--- config.mk ---
export PLATFORM = asap7
export DESIGN_NAME = param_queue
export DESIGN_NICKNAME = d
export VERILOG_FILES = /design/src/rtl/param_queue_pkg.sv /design/src/rtl/queue_ptr.sv /design/src/rtl/param_queue.sv
export SDC_FILE = /design/constraint.sdc
export NUM_CORES = 1
export LEC_CHECK = 0
export BUFFER_PORTS_ARGS = -buffer_cell BUFx2_ASAP7_75t_R
export CAP_MARGIN = 25
export CORE_ASPECT_RATIO = 1.4
export CORE_MARGIN = 3
export CORE_UTILIZATION = 55
export CORNER = BC
export CTS_CLUSTER_DIAMETER = 8
export DETAILED_ROUTE_END_ITERATION = 7
export GPL_ROUTABILITY_DRIVEN = 0
export PLACE_DENSITY = 0.75
export SETUP_SLACK_MARGIN = 15.0
export SKIP_CTS_REPAIR_TIMING = 1
export SLEW_MARGIN = 20
export SYNTH_ARGS = -nofsm -noshare
export SYNTH_HDL_FRONTEND = slang
export SYNTH_SLANG_ARGS = --single-unit
--- constraint.sdc ---
# times in ps, capacitances in fF
create_clock -name clk_10khz -period 333 [get_ports clk_10khz]
set_clock_uncertainty 5 [all_clocks]
set_input_delay 16.65 -clock clk_10khz [delete_from_list [all_inputs] [get_ports clk_10khz]]
set_output_delay 16.65 -clock clk_10khz [all_outputs]
set_load 2 [all_outputs]
--- src/rtl/param_queue_pkg.sv ---
// rtl/param_queue_pkg.sv - default parameters and width helpers for param_queue
package param_queue_pkg;

  localparam int DEF_WIDTH     = 8;
  localparam int DEF_DEPTH     = 8;
  localparam int DEF_AE_LEVEL  = 1;
  localparam bit DEF_OVERWRITE = 1'b0;

  // Bits needed to hold an element count of 0..depth inclusive.
  function automatic int count_width(input int depth);
    return $clog2(depth + 1);
  endfunction

  // Bits needed to address depth slots; never less than one bit.
  function automatic int ptr_width(input int depth);
    return (depth > 1) ? $clog2(depth) : 1;
  endfunction

endpackage

--- src/rtl/queue_ptr.sv ---
// rtl/queue_ptr.sv - circular buffer pointer with enable and flush, wraps at DEPTH-1
module queue_ptr
  import param_queue_pkg::*;
#(
  parameter int  DEPTH = DEF_DEPTH,
  localparam int PW    = ptr_width(DEPTH)
) (
  input  logic          clk,
  input  logic          rst,
  input  logic          flush,
  input  logic          en,
  output logic [PW-1:0] ptr
);

  // Explicit compare so non-power-of-two depths wrap correctly.
  localparam logic [PW-1:0] LAST = PW'(DEPTH - 1);

  // Pointer register: flush beats advance; advance wraps from LAST to zero.
  always_ff @(posedge clk or posedge rst) begin
    if (rst) begin
      ptr <= '0;
    end else if (flush) begin
      ptr <= '0;
    end else if (en) begin
      ptr <= (ptr == LAST) ? '0 : ptr + PW'(1);
    end
  end

endmodule

--- src/rtl/param_queue.sv ---
// rtl/param_queue.sv - parametrised circular-buffer FIFO with level and sticky error flags
module param_queue
  import param_queue_pkg::*;
#(
  parameter int  WIDTH     = DEF_WIDTH,
  parameter int  DEPTH     = DEF_DEPTH,
  parameter int  AF_LEVEL  = DEPTH - 1,
  parameter int  AE_LEVEL  = DEF_AE_LEVEL,
  parameter bit  OVERWRITE = DEF_OVERWRITE,
  localparam int CW        = count_width(DEPTH)
) (
  input  logic             clk_10khz,
  input  logic             reset,
  input  logic             flush,
  input  logic [WIDTH-1:0] data_in,
  input  logic             enqueue_in,
  input  logic             dequeue_in,
  output logic             ack_in,
  output logic [WIDTH-1:0] data_out,
  output logic             data_valid_out,
  output logic [CW-1:0]    len_out,
  output logic             full_out,
  output logic             empty_out,
  output logic             almost_full_out,
  output logic             almost_empty_out,
  output logic             overflow_out,
  output logic             underflow_out
);

  localparam int            PW      = ptr_width(DEPTH);
  localparam logic [CW-1:0] DEPTH_C = CW'(DEPTH);

  logic [WIDTH-1:0] mem [DEPTH];
  logic [PW-1:0]    wr_ptr;
  logic [PW-1:0]    rd_ptr;
  logic [CW-1:0]    count_q;

  logic is_full;
  logic is_empty;
  logic deq_acc;
  logic enq_acc;
  logic drop_oldest;
  logic rd_adv;
  logic ovf_evt;
  logic udf_evt;

  // Request arbitration: decide what is accepted this edge from the current count.
  always_comb begin
    is_full     = (count_q == DEPTH_C);
    is_empty    = (count_q == '0);
    deq_acc     = dequeue_in && !is_empty && !flush;
    // A same-cycle dequeue frees a slot, so a full queue can still take a write.
    enq_acc     = enqueue_in && !flush && (!is_full || deq_acc || OVERWRITE);
    // Overwrite of a full queue with no dequeue silently retires the oldest slot.
    drop_oldest = enq_acc && is_full && !deq_acc;
    rd_adv      = deq_acc || drop_oldest;
    ovf_evt     = enqueue_in && is_full && !deq_acc && !flush;
    udf_evt     = dequeue_in && is_empty && !flush;
  end

  queue_ptr #(.DEPTH(DEPTH)) u_wr_ptr (
    .clk   (clk_10khz),
    .rst   (reset),
    .flush (flush),
    .en    (enq_acc),
    .ptr   (wr_ptr)
  );

  queue_ptr #(.DEPTH(DEPTH)) u_rd_ptr (
    .clk   (clk_10khz),
    .rst   (reset),
    .flush (flush),
    .en    (rd_adv),
    .ptr   (rd_ptr)
  );

  // Storage write; contents are not cleared by flush, only made unreachable.
  always_ff @(posedge clk_10khz or posedge reset) begin
    if (reset) begin
      for (int i = 0; i < DEPTH; i++) begin
        mem[i] <= '0;
      end
    end else if (enq_acc) begin
      mem[wr_ptr] <= data_in;
    end
  end

  // Element count: changes only when exactly one side takes effect on the depth.
  always_ff @(posedge clk_10khz or posedge reset) begin
    if (reset) begin
      count_q <= '0;
    end else if (flush) begin
      count_q <= '0;
    end else if (enq_acc && !deq_acc && !is_full) begin
      count_q <= count_q + CW'(1);
    end else if (deq_acc && !enq_acc) begin
      count_q <= count_q - CW'(1);
    end
  end

  // Handshake outputs: one-cycle ack/valid pulses, data_out holds the last read.
  always_ff @(posedge clk_10khz or posedge reset) begin
    if (reset) begin
      ack_in         <= 1'b0;
      data_valid_out <= 1'b0;
      data_out       <= '0;
    end else begin
      ack_in         <= enq_acc;
      data_valid_out <= deq_acc;
      if (deq_acc) begin
        data_out <= mem[rd_ptr];
      end
    end
  end

  // Sticky error flags, cleared only by flush or reset.
  always_ff @(posedge clk_10khz or posedge reset) begin
    if (reset) begin
      overflow_out  <= 1'b0;
      underflow_out <= 1'b0;
    end else if (flush) begin
      overflow_out  <= 1'b0;
      underflow_out <= 1'b0;
    end else begin
      if (ovf_evt) overflow_out  <= 1'b1;
      if (udf_evt) underflow_out <= 1'b1;
    end
  end

  // Level flags decode the count register only, so they never glitch.
  always_comb begin
    len_out          = count_q;
    full_out         = is_full;
    empty_out        = is_empty;
    almost_full_out  = int'(count_q) >= AF_LEVEL;
    almost_empty_out = int'(count_q) <= AE_LEVEL;
  end

endmodule

==> results of run 1 <==
[metal layers]
metal	track usage [%]	vias up	part of all wire, %
M5	1.41	0	2.7
M3	10.8	323	50
M4	2.09	31	12
M6	0	0	0
M1	-	1728	-
M2	12.2	2629	34
M7	0	-	0
[placed cells by master, fill, tap and decap left out, types with 16 or more instances in the layout]
master / count
DFFASRHQNx1_ASAP7_75t_R: 86
TIEHIx1_ASAP7_75t_R: 86
INVx1_ASAP7_75t_R: 58
OA21x2_ASAP7_75t_R: 66
AND3x1_ASAP7_75t_R: 16
OR3x1_ASAP7_75t_R: 20
OA211x2_ASAP7_75t_R: 36
NAND2x1_ASAP7_75t_R: 102
AO21x1_ASAP7_75t_R: 16
BUFx2_ASAP7_75t_R: 54
[kinds of logic (layout without fill, tap and decap cells)]
logic type	after synthesis	after routing	share of synthesized area (%)
compound gates	122	122	19.0
simple gates	167	167	22.3
flops	86	86	48.1
other cells	1	86	0.0646
buf+inv	96	137	9.81
xor+xnor	3	3	0.710
[per-stage QoR]
| stage | hold WS (ps) | area, sq um | util, % | power [mW] | worst slack (ps) |
|---|---|---|---|---|---|
| floorplan | 16.5 | 71.5 | - | 0.915 | 98.9 |
| global placement | 28.2 | 73.3 | 61.8 | 0.976 | 65.7 |
| detailed placement | 28.3 | 73.3 | 61.8 | 0.982 | 61.5 |
| CTS | -24.8 | 75.1 | 63.4 | 1.23 | 57.0 |
| global route | 0.777 | 76.7 | 64.7 | 1.28 | 46.2 |
| finish | -0.400 | 76.7 | 64.7 | 1.23 | 51.8 |
[layout make-up]
class                   instances  share of cell area, %
flip-flops and latches         86                   42.5
multi-input cells             292                   37.1
repair buffers                 61                   6.08
tie cells                      86                   4.90
well taps                      94                   3.57
inverters                      60                   3.46
clock buffers                  12                   1.96
clock inverters                 4                  0.437
[sequential cells by signal, indices dropped and copies added (netlist names)]
name / count
mem: 64
data_out: 8
len_out: 4
u_rd_ptr.ptr: 3
u_wr_ptr.ptr: 3
ack_in: 1
data_valid_out: 1
overflow_out: 1
underflow_out: 1
[worst max-delay path: stages, from the launching register on]
cell and delay [ps]:
DFFASRHQNx1_ASAP7_75t_R 67, AND3x2_ASAP7_75t_R 30, OA211x2_ASAP7_75t_R 40, OR5x1_ASAP7_75t_R 79
NAND2x1_ASAP7_75t_R 20, OA21x2_ASAP7_75t_R 18
[worst max-delay path by stage]
stage | start | to | slack [ps] | cells after the start
2_1_floorplan | len_out[2] | mem[7] | 99 | 9
3_3_place_gp | len_out[2] | mem[6] | 66 | 5
3_5_place_dp | len_out[2] | mem[3] | 62 | 5
4_1_cts | len_out[2] | mem[3] | 57 | 5
5_1_grt | len_out[2] | mem[3] | 46 | 5
6_report | len_out[2] | mem[3] | 52 | 5
[power by group through the flow]
stage | combinational (mW) | sequential, mW | clock, mW
floorplan | 0.405 | 0.510 | 0
global placement | 0.443 | 0.533 | 0
detailed placement | 0.447 | 0.535 | 0
global route | 0.477 | 0.529 | 0.270
finish | 0.453 | 0.524 | 0.256
CTS | 0.449 | 0.524 | 0.258
==> run_summary.xml, run 1 <==
<?xml version="1.0" encoding="UTF-8"?>
<metrics>
  <group name="sta">
    <metric name="setup_violations" unit="">0</metric>
    <metric name="timing.final.crit_share" unit="%">84.5</metric>
    <metric name="rsz_0062_raised_after_global_routing" unit="">no</metric>
    <metric name="finalMaxSlewViolations" unit="">0</metric>
    <metric name="worst_case_headroom_to_the_max_slew_limit" unit="%">42.6</metric>
    <metric name="clock.fmax" unit="MHz">3560</metric>
    <metric name="post-route-min-period" unit="ps">281</metric>
    <metric name="final_number_of_hold_violating_endpoints" unit="">1</metric>
    <metric name="tightestPinTransition" unit="ps">184</metric>
    <metric name="holdWs" unit="ps">-0.400</metric>
    <metric name="setup_total_negative_slack" unit="ps">0</metric>
  </group>
  <group name="synth">
    <metric name="postSynth.asyncResetShare" unit="%">100</metric>
    <metric name="postSynthRegisterBits" unit="">86</metric>
    <metric name="yosysMostFrequentCell" unit="">NAND2x1_ASAP7_75t_R</metric>
    <metric name="ys_dominant_reg_cell" unit="">DFFASRHQNx1_ASAP7_75t_R</metric>
    <metric name="syn_area" unit="sq um">67.7</metric>
    <metric name="synth.distinct_cells" unit="">28</metric>
    <metric name="synthDominantCellAreaShare" unit="%">48.1</metric>
    <metric name="ys_seq_area_share" unit="%">48.1</metric>
    <metric name="yosysTopAreaCell" unit="">DFFASRHQNx1_ASAP7_75t_R</metric>
    <metric name="netlist_top_cells_count" unit="">102 x NAND2x1_ASAP7_75t_R, 86 x DFFASRHQNx1_ASAP7_75t_R, 66 x OA21x2_ASAP7_75t_R</metric>
    <metric name="synth_top_cells_by_area" unit="">DFFASRHQNx1_ASAP7_75t_R 48%, NAND2x1_ASAP7_75t_R 13%, OA21x2_ASAP7_75t_R 9.9%</metric>
    <metric name="synthCells" unit="">475</metric>
    <metric name="post_synthesis_area_per_instance" unit="sq um">0.143</metric>
    <metric name="yosys_warning_count" unit="">1</metric>
  </group>
  <group name="job">
    <metric name="drv_cap" unit="">0</metric>
  </group>
  <group name="setup_path">
    <metric name="worst_path_arrival_time" unit="ps">310</metric>
    <metric name="timing.reg2reg.worst_path_depth" unit="">5</metric>
    <metric name="rr_endpoint" unit="">mem[3]</metric>
    <metric name="worstPathRequired" unit="ps">362</metric>
    <metric name="cp-end-kind" unit="">flop</metric>
    <metric name="reg2reg_slack" unit="ps">52</metric>
    <metric name="critical_path.max_fanout" unit="">17</metric>
    <metric name="kind_of_start_point_of_the_critical_path" unit="">flop</metric>
    <metric name="critical_r2r_launch" unit="">len_out[2]</metric>
    <metric name="classification_of_the_worst_setup_path" unit="">reg2reg</metric>
  </group>
  <group name="drt">
    <metric name="initial_drt_markers" unit="">170</metric>
    <metric name="routed_wl" unit="microns">1340</metric>
    <metric name="detailroute.wirelength.m4" unit="microns">167</metric>
    <metric name="avgRoutedWirePerCell" unit="microns">1.93</metric>
    <metric name="m2_length" unit="microns">462</metric>
    <metric name="residual_drc" unit="">0</metric>
    <metric name="ant_nets" unit="">0</metric>
    <metric name="vias_per_cell" unit="">6.78</metric>
    <metric name="num_vias" unit="">4711</metric>
    <metric name="detailedRoute.firstPassIterationCount" unit="">4</metric>
    <metric name="m3_wirelength" unit="microns">673</metric>
  </group>
  <group name="power">
    <metric name="power_density" unit="nW/um^2">16100</metric>
    <metric name="sequentialPowerShare" unit="%">42.5</metric>
    <metric name="power.net_switching" unit="mW">0.430</metric>
    <metric name="ir_drop_worst_vdd" unit="mV">5.37</metric>
    <metric name="clock_power_share" unit="%">20.8</metric>
    <metric name="power_switching_share" unit="%">34.8</metric>
    <metric name="cell_internal_pwr" unit="mW">0.803</metric>
    <metric name="pwr-share-comb" unit="%">36.7</metric>
    <metric name="power.leakage" unit="nW">39.9</metric>
  </group>
  <group name="clocking">
    <metric name="tritoncts.num_buffers" unit="">9</metric>
    <metric name="clock_tree_from_tritoncts" unit="">done</metric>
    <metric name="cts.sinks" unit="">86</metric>
    <metric name="insertion_delay" unit="ps">48</metric>
    <metric name="cts_root_buffer" unit="">BUFx4_ASAP7_75t_R</metric>
    <metric name="clock_tree.htree_level_count" unit="">3</metric>
    <metric name="cts-root-to-sink-buffers" unit="">2</metric>
    <metric name="path_clk_slew" unit="ps">21</metric>
  </group>
  <group name="status">
    <metric name="violations" unit="">hold timing</metric>
    <metric name="outcome" unit="">finished, violations left</metric>
  </group>
  <group name="cells_and_area">
    <metric name="area_delta_synth_final" unit="%">13.2</metric>
    <metric name="final_nets" unit="">609</metric>
    <metric name="antennaDiodeCount" unit="">0</metric>
    <metric name="num-fill-cells" unit="">635</metric>
    <metric name="sequential_cell_area" unit="sq um">32.6</metric>
    <metric name="multiInputGateArea" unit="sq um">28.4</metric>
    <metric name="post_layout_nonfiller_instances" unit="">695</metric>
    <metric name="final_layout_size_suffix_gt1_share" unit="%">31.9</metric>
  </group>
  <group name="floorplan">
    <metric name="dieWidth" unit="microns">15.4</metric>
    <metric name="rows" unit="">47</metric>
    <metric name="die_y" unit="microns">19.1</metric>
    <metric name="initial_utilization" unit="%">57.1</metric>
    <metric name="floorplan.core_area" unit="sq um">119</metric>
    <metric name="ioPinCount" unit="">33</metric>
    <metric name="design.die.area" unit="sq um">294</metric>
  </group>
  <group name="global_routing">
    <metric name="grt_max_degree" unit="">54</metric>
    <metric name="grt_pass1_vias" unit="">4135</metric>
    <metric name="grt-ovfl-total" unit="">0</metric>
    <metric name="grt_first_pass_wirelength" unit="microns">2120</metric>
    <metric name="track_usage" unit="%">5.46</metric>
  </group>
  <group name="placement">
    <metric name="placed_cells_incl_taps" unit="">657</metric>
    <metric name="io_buffer_count" unit="">32</metric>
    <metric name="dp_hpwl" unit="microns">903</metric>
  </group>
  <group name="worst_hold_path">
    <metric name="worst_hold_path_type" unit="">in2async</metric>
  </group>
</metrics>
(Power assumes the default switching activity.)
==> run 2, diff against run 1 <==
- clock period: 333 -> 265 ps (I/O delays scaled with it)
==> run_summary.xml, run 2 (synthesis gave the netlist of run 1 again) <==
<?xml version="1.0" encoding="UTF-8"?>
<metrics>
  <group name="power">
    <metric name="ir_drop_worst_vdd" unit="mV">5.13</metric>
    <metric name="power_density" unit="nW/um^2">19800</metric>
    <metric name="power_total" unit="mW">1.54</metric>
    <metric name="power.leakage" unit="nW">41.3</metric>
  </group>
  <group name="setup_path">
    <metric name="rr_endpoint" unit="">mem[35]</metric>
    <metric name="classification_of_the_worst_setup_path" unit="">reg2reg</metric>
    <metric name="reg2reg_slack" unit="ps">43</metric>
    <metric name="kind_of_start_point_of_the_critical_path" unit="">flop</metric>
    <metric name="critical_path.cell_chain" unit="">AND3x2, OA211x2, OR5x1, BUFx3, NAND2x1, OA21x2</metric>
    <metric name="critical_path.max_fanout" unit="">16</metric>
    <metric name="crit_path_max_incr_delay" unit="ps">44</metric>
    <metric name="worst_path_arrival_time" unit="ps">253</metric>
    <metric name="critical_path_buf_inv_count" unit="">1</metric>
    <metric name="critical_r2r_launch" unit="">len_out[2]</metric>
    <metric name="critPathTopFamily" unit="">simple AND/OR/NAND/NOR gates</metric>
    <metric name="worstPathRequired" unit="ps">296</metric>
    <metric name="critPathSlowestCell" unit="">DFFASRHQNx1_ASAP7_75t_R</metric>
    <metric name="cp-end-kind" unit="">flop</metric>
    <metric name="timing.reg2reg.worst_path_depth" unit="">6</metric>
  </group>
  <group name="cells_and_area">
    <metric name="area_delta_synth_final" unit="%">14.8</metric>
    <metric name="num-fill-cells" unit="">658</metric>
    <metric name="final_common_cell" unit="">NAND2x1_ASAP7_75t_R</metric>
    <metric name="most_frequent_cells_in_the_layout" unit="">102 x NAND2x1_ASAP7_75t_R, 86 x DFFASRHQNx1_ASAP7_75t_R, 86 x TIEHIx1_ASAP7_75t_R</metric>
    <metric name="largest_register_ff_count" unit="">64</metric>
    <metric name="antennaDiodeCount" unit="">0</metric>
    <metric name="fin_area" unit="sq um">77.8</metric>
    <metric name="final_layout_size_suffix_gt1_share" unit="%">33.6</metric>
    <metric name="final_nets" unit="">624</metric>
    <metric name="registers.top_by_ff_count" unit="">mem</metric>
  </group>
  <group name="clocking">
    <metric name="clock_tree.htree_level_count" unit="">3</metric>
    <metric name="cts_root_buffer" unit="">BUFx4_ASAP7_75t_R</metric>
    <metric name="tritoncts.num_buffers" unit="">9</metric>
    <metric name="path_clk_slew" unit="ps">20</metric>
    <metric name="insertion_delay" unit="ps">48</metric>
    <metric name="cts.sinks" unit="">86</metric>
    <metric name="clock_tree_from_tritoncts" unit="">done</metric>
    <metric name="cts-root-to-sink-buffers" unit="">2</metric>
  </group>
  <group name="drt">
    <metric name="vias_per_cell" unit="">6.61</metric>
    <metric name="residual_drc" unit="">0</metric>
    <metric name="ant_nets" unit="">0</metric>
    <metric name="avgRoutedWirePerCell" unit="microns">1.91</metric>
    <metric name="num_vias" unit="">4695</metric>
    <metric name="detailedRoute.firstPassIterationCount" unit="">4</metric>
    <metric name="routed_wl" unit="microns">1360</metric>
    <metric name="initial_drt_markers" unit="">157</metric>
  </group>
  <group name="sta">
    <metric name="timing.final.crit_share" unit="%">83.9</metric>
    <metric name="rsz_0062_raised_after_global_routing" unit="">no</metric>
    <metric name="final_number_of_hold_violating_endpoints" unit="">0</metric>
    <metric name="holdWs" unit="ps">4.12</metric>
    <metric name="finalMaxSlewViolations" unit="">0</metric>
    <metric name="setup_total_negative_slack" unit="ps">0</metric>
    <metric name="worst_case_headroom_to_the_max_slew_limit" unit="%">59.2</metric>
    <metric name="tightestPinTransition" unit="ps">131</metric>
    <metric name="setup_violations" unit="">0</metric>
    <metric name="clock.fmax" unit="MHz">4500</metric>
    <metric name="post-route-min-period" unit="ps">222</metric>
  </group>
  <group name="floorplan">
    <metric name="initial_utilization" unit="%">57.1</metric>
    <metric name="design.die.area" unit="sq um">294</metric>
    <metric name="floorplan.core_area" unit="sq um">119</metric>
    <metric name="ioPinCount" unit="">33</metric>
    <metric name="die_y" unit="microns">19.1</metric>
    <metric name="dieWidth" unit="microns">15.4</metric>
    <metric name="rows" unit="">47</metric>
  </group>
  <group name="global_routing">
    <metric name="grt_pass1_vias" unit="">4282</metric>
    <metric name="grt_first_pass_wirelength" unit="microns">2160</metric>
    <metric name="grt-ovfl-total" unit="">0</metric>
    <metric name="grt_max_degree" unit="">87</metric>
    <metric name="track_usage" unit="%">5.61</metric>
  </group>
  <group name="status">
    <metric name="outcome" unit="">completed</metric>
  </group>
  <group name="worst_hold_path">
    <metric name="worst_hold_path_type" unit="">in2async</metric>
  </group>
  <group name="job">
    <metric name="drv_cap" unit="">0</metric>
  </group>
  <group name="placement">
    <metric name="dp_hpwl" unit="microns">896</metric>
    <metric name="io_buffer_count" unit="">32</metric>
    <metric name="placedInstanceArea" unit="sq um">74.3</metric>
  </group>
</metrics>
## run 2: cell count changes in the layout (fill, tap and decap cells not counted)
cell / previous run / this run
BUFx2_ASAP7_75t_R: 54 / 59
BUFx3_ASAP7_75t_R: 5 / 17
BUFx8_ASAP7_75t_R: 2 / 0
INVx4_ASAP7_75t_R: 3 / 2
INVx5_ASAP7_75t_R: 0 / 1
## run 2: worst max-delay path by stage
| stage | to | cells after the start | startpoint | slack, ps |
|---|---|---|---|---|
| CTS | mem[35] | 6 | len_out[2] | 43 |
| global route | mem[34] | 6 | len_out[2] | 36 |
| detailed placement | mem[35] | 6 | len_out[2] | 47 |
| floorplan | mem[7] | 9 | len_out[2] | 31 |
| global placement | mem[5] | 6 | len_out[2] | 51 |
| finish | mem[35] | 6 | len_out[2] | 43 |
## run 2: worst reg2reg max path, stage by stage, from the launching register on
cell,delay (ps)
DFFASRHQNx1_ASAP7_75t_R,44
AND3x2_ASAP7_75t_R,23
OA211x2_ASAP7_75t_R,41
OR5x1_ASAP7_75t_R,36
BUFx3_ASAP7_75t_R,26
NAND2x1_ASAP7_75t_R,18
OA21x2_ASAP7_75t_R,17
## run 2: power by group
part | internal (mW) | total [mW] | switching (mW) | leakage (nW)
Sequential | 0.567 | 0.633 | 0.0654 | 10.5
Clock | 0.126 | 0.299 | 0.173 | 1.26
Combinational | 0.304 | 0.610 | 0.306 | 29.6
## run 2: final cells by class
cell class,count,area [sq um],area share (%)
tie cells,86,3.76,4.84
inverters,60,2.65,3.41
clock inverters,4,0.350,0.450
repair buffers,76,5.93,7.63
multi-input cells,292,28.4,36.6
well taps,94,2.74,3.52
clock buffers,12,1.30,1.67
flip-flops and latches,86,32.6,41.9
## run 2: routing by layer
metal | global-route usage (%) | wire length (microns) | up-vias
M6 | 0 | 0 | 0
M2 | 12.1 | 467 | 2640
M3 | 11.7 | 714 | 271
M4 | 2.02 | 148 | 26
M5 | 1.28 | 28 | 0
M1 | - | - | 1758
M7 | 0 | 0 | -
## run 2: stage by stage
stage	setup slack, ps	instances	utilization, %
floorplan	30.9	560	-
global placement	51.3	669	62.7
detailed placement	47.5	669	62.7
CTS	43.3	685	64.1
global route	36.4	710	65.6
finish	42.7	710	65.6
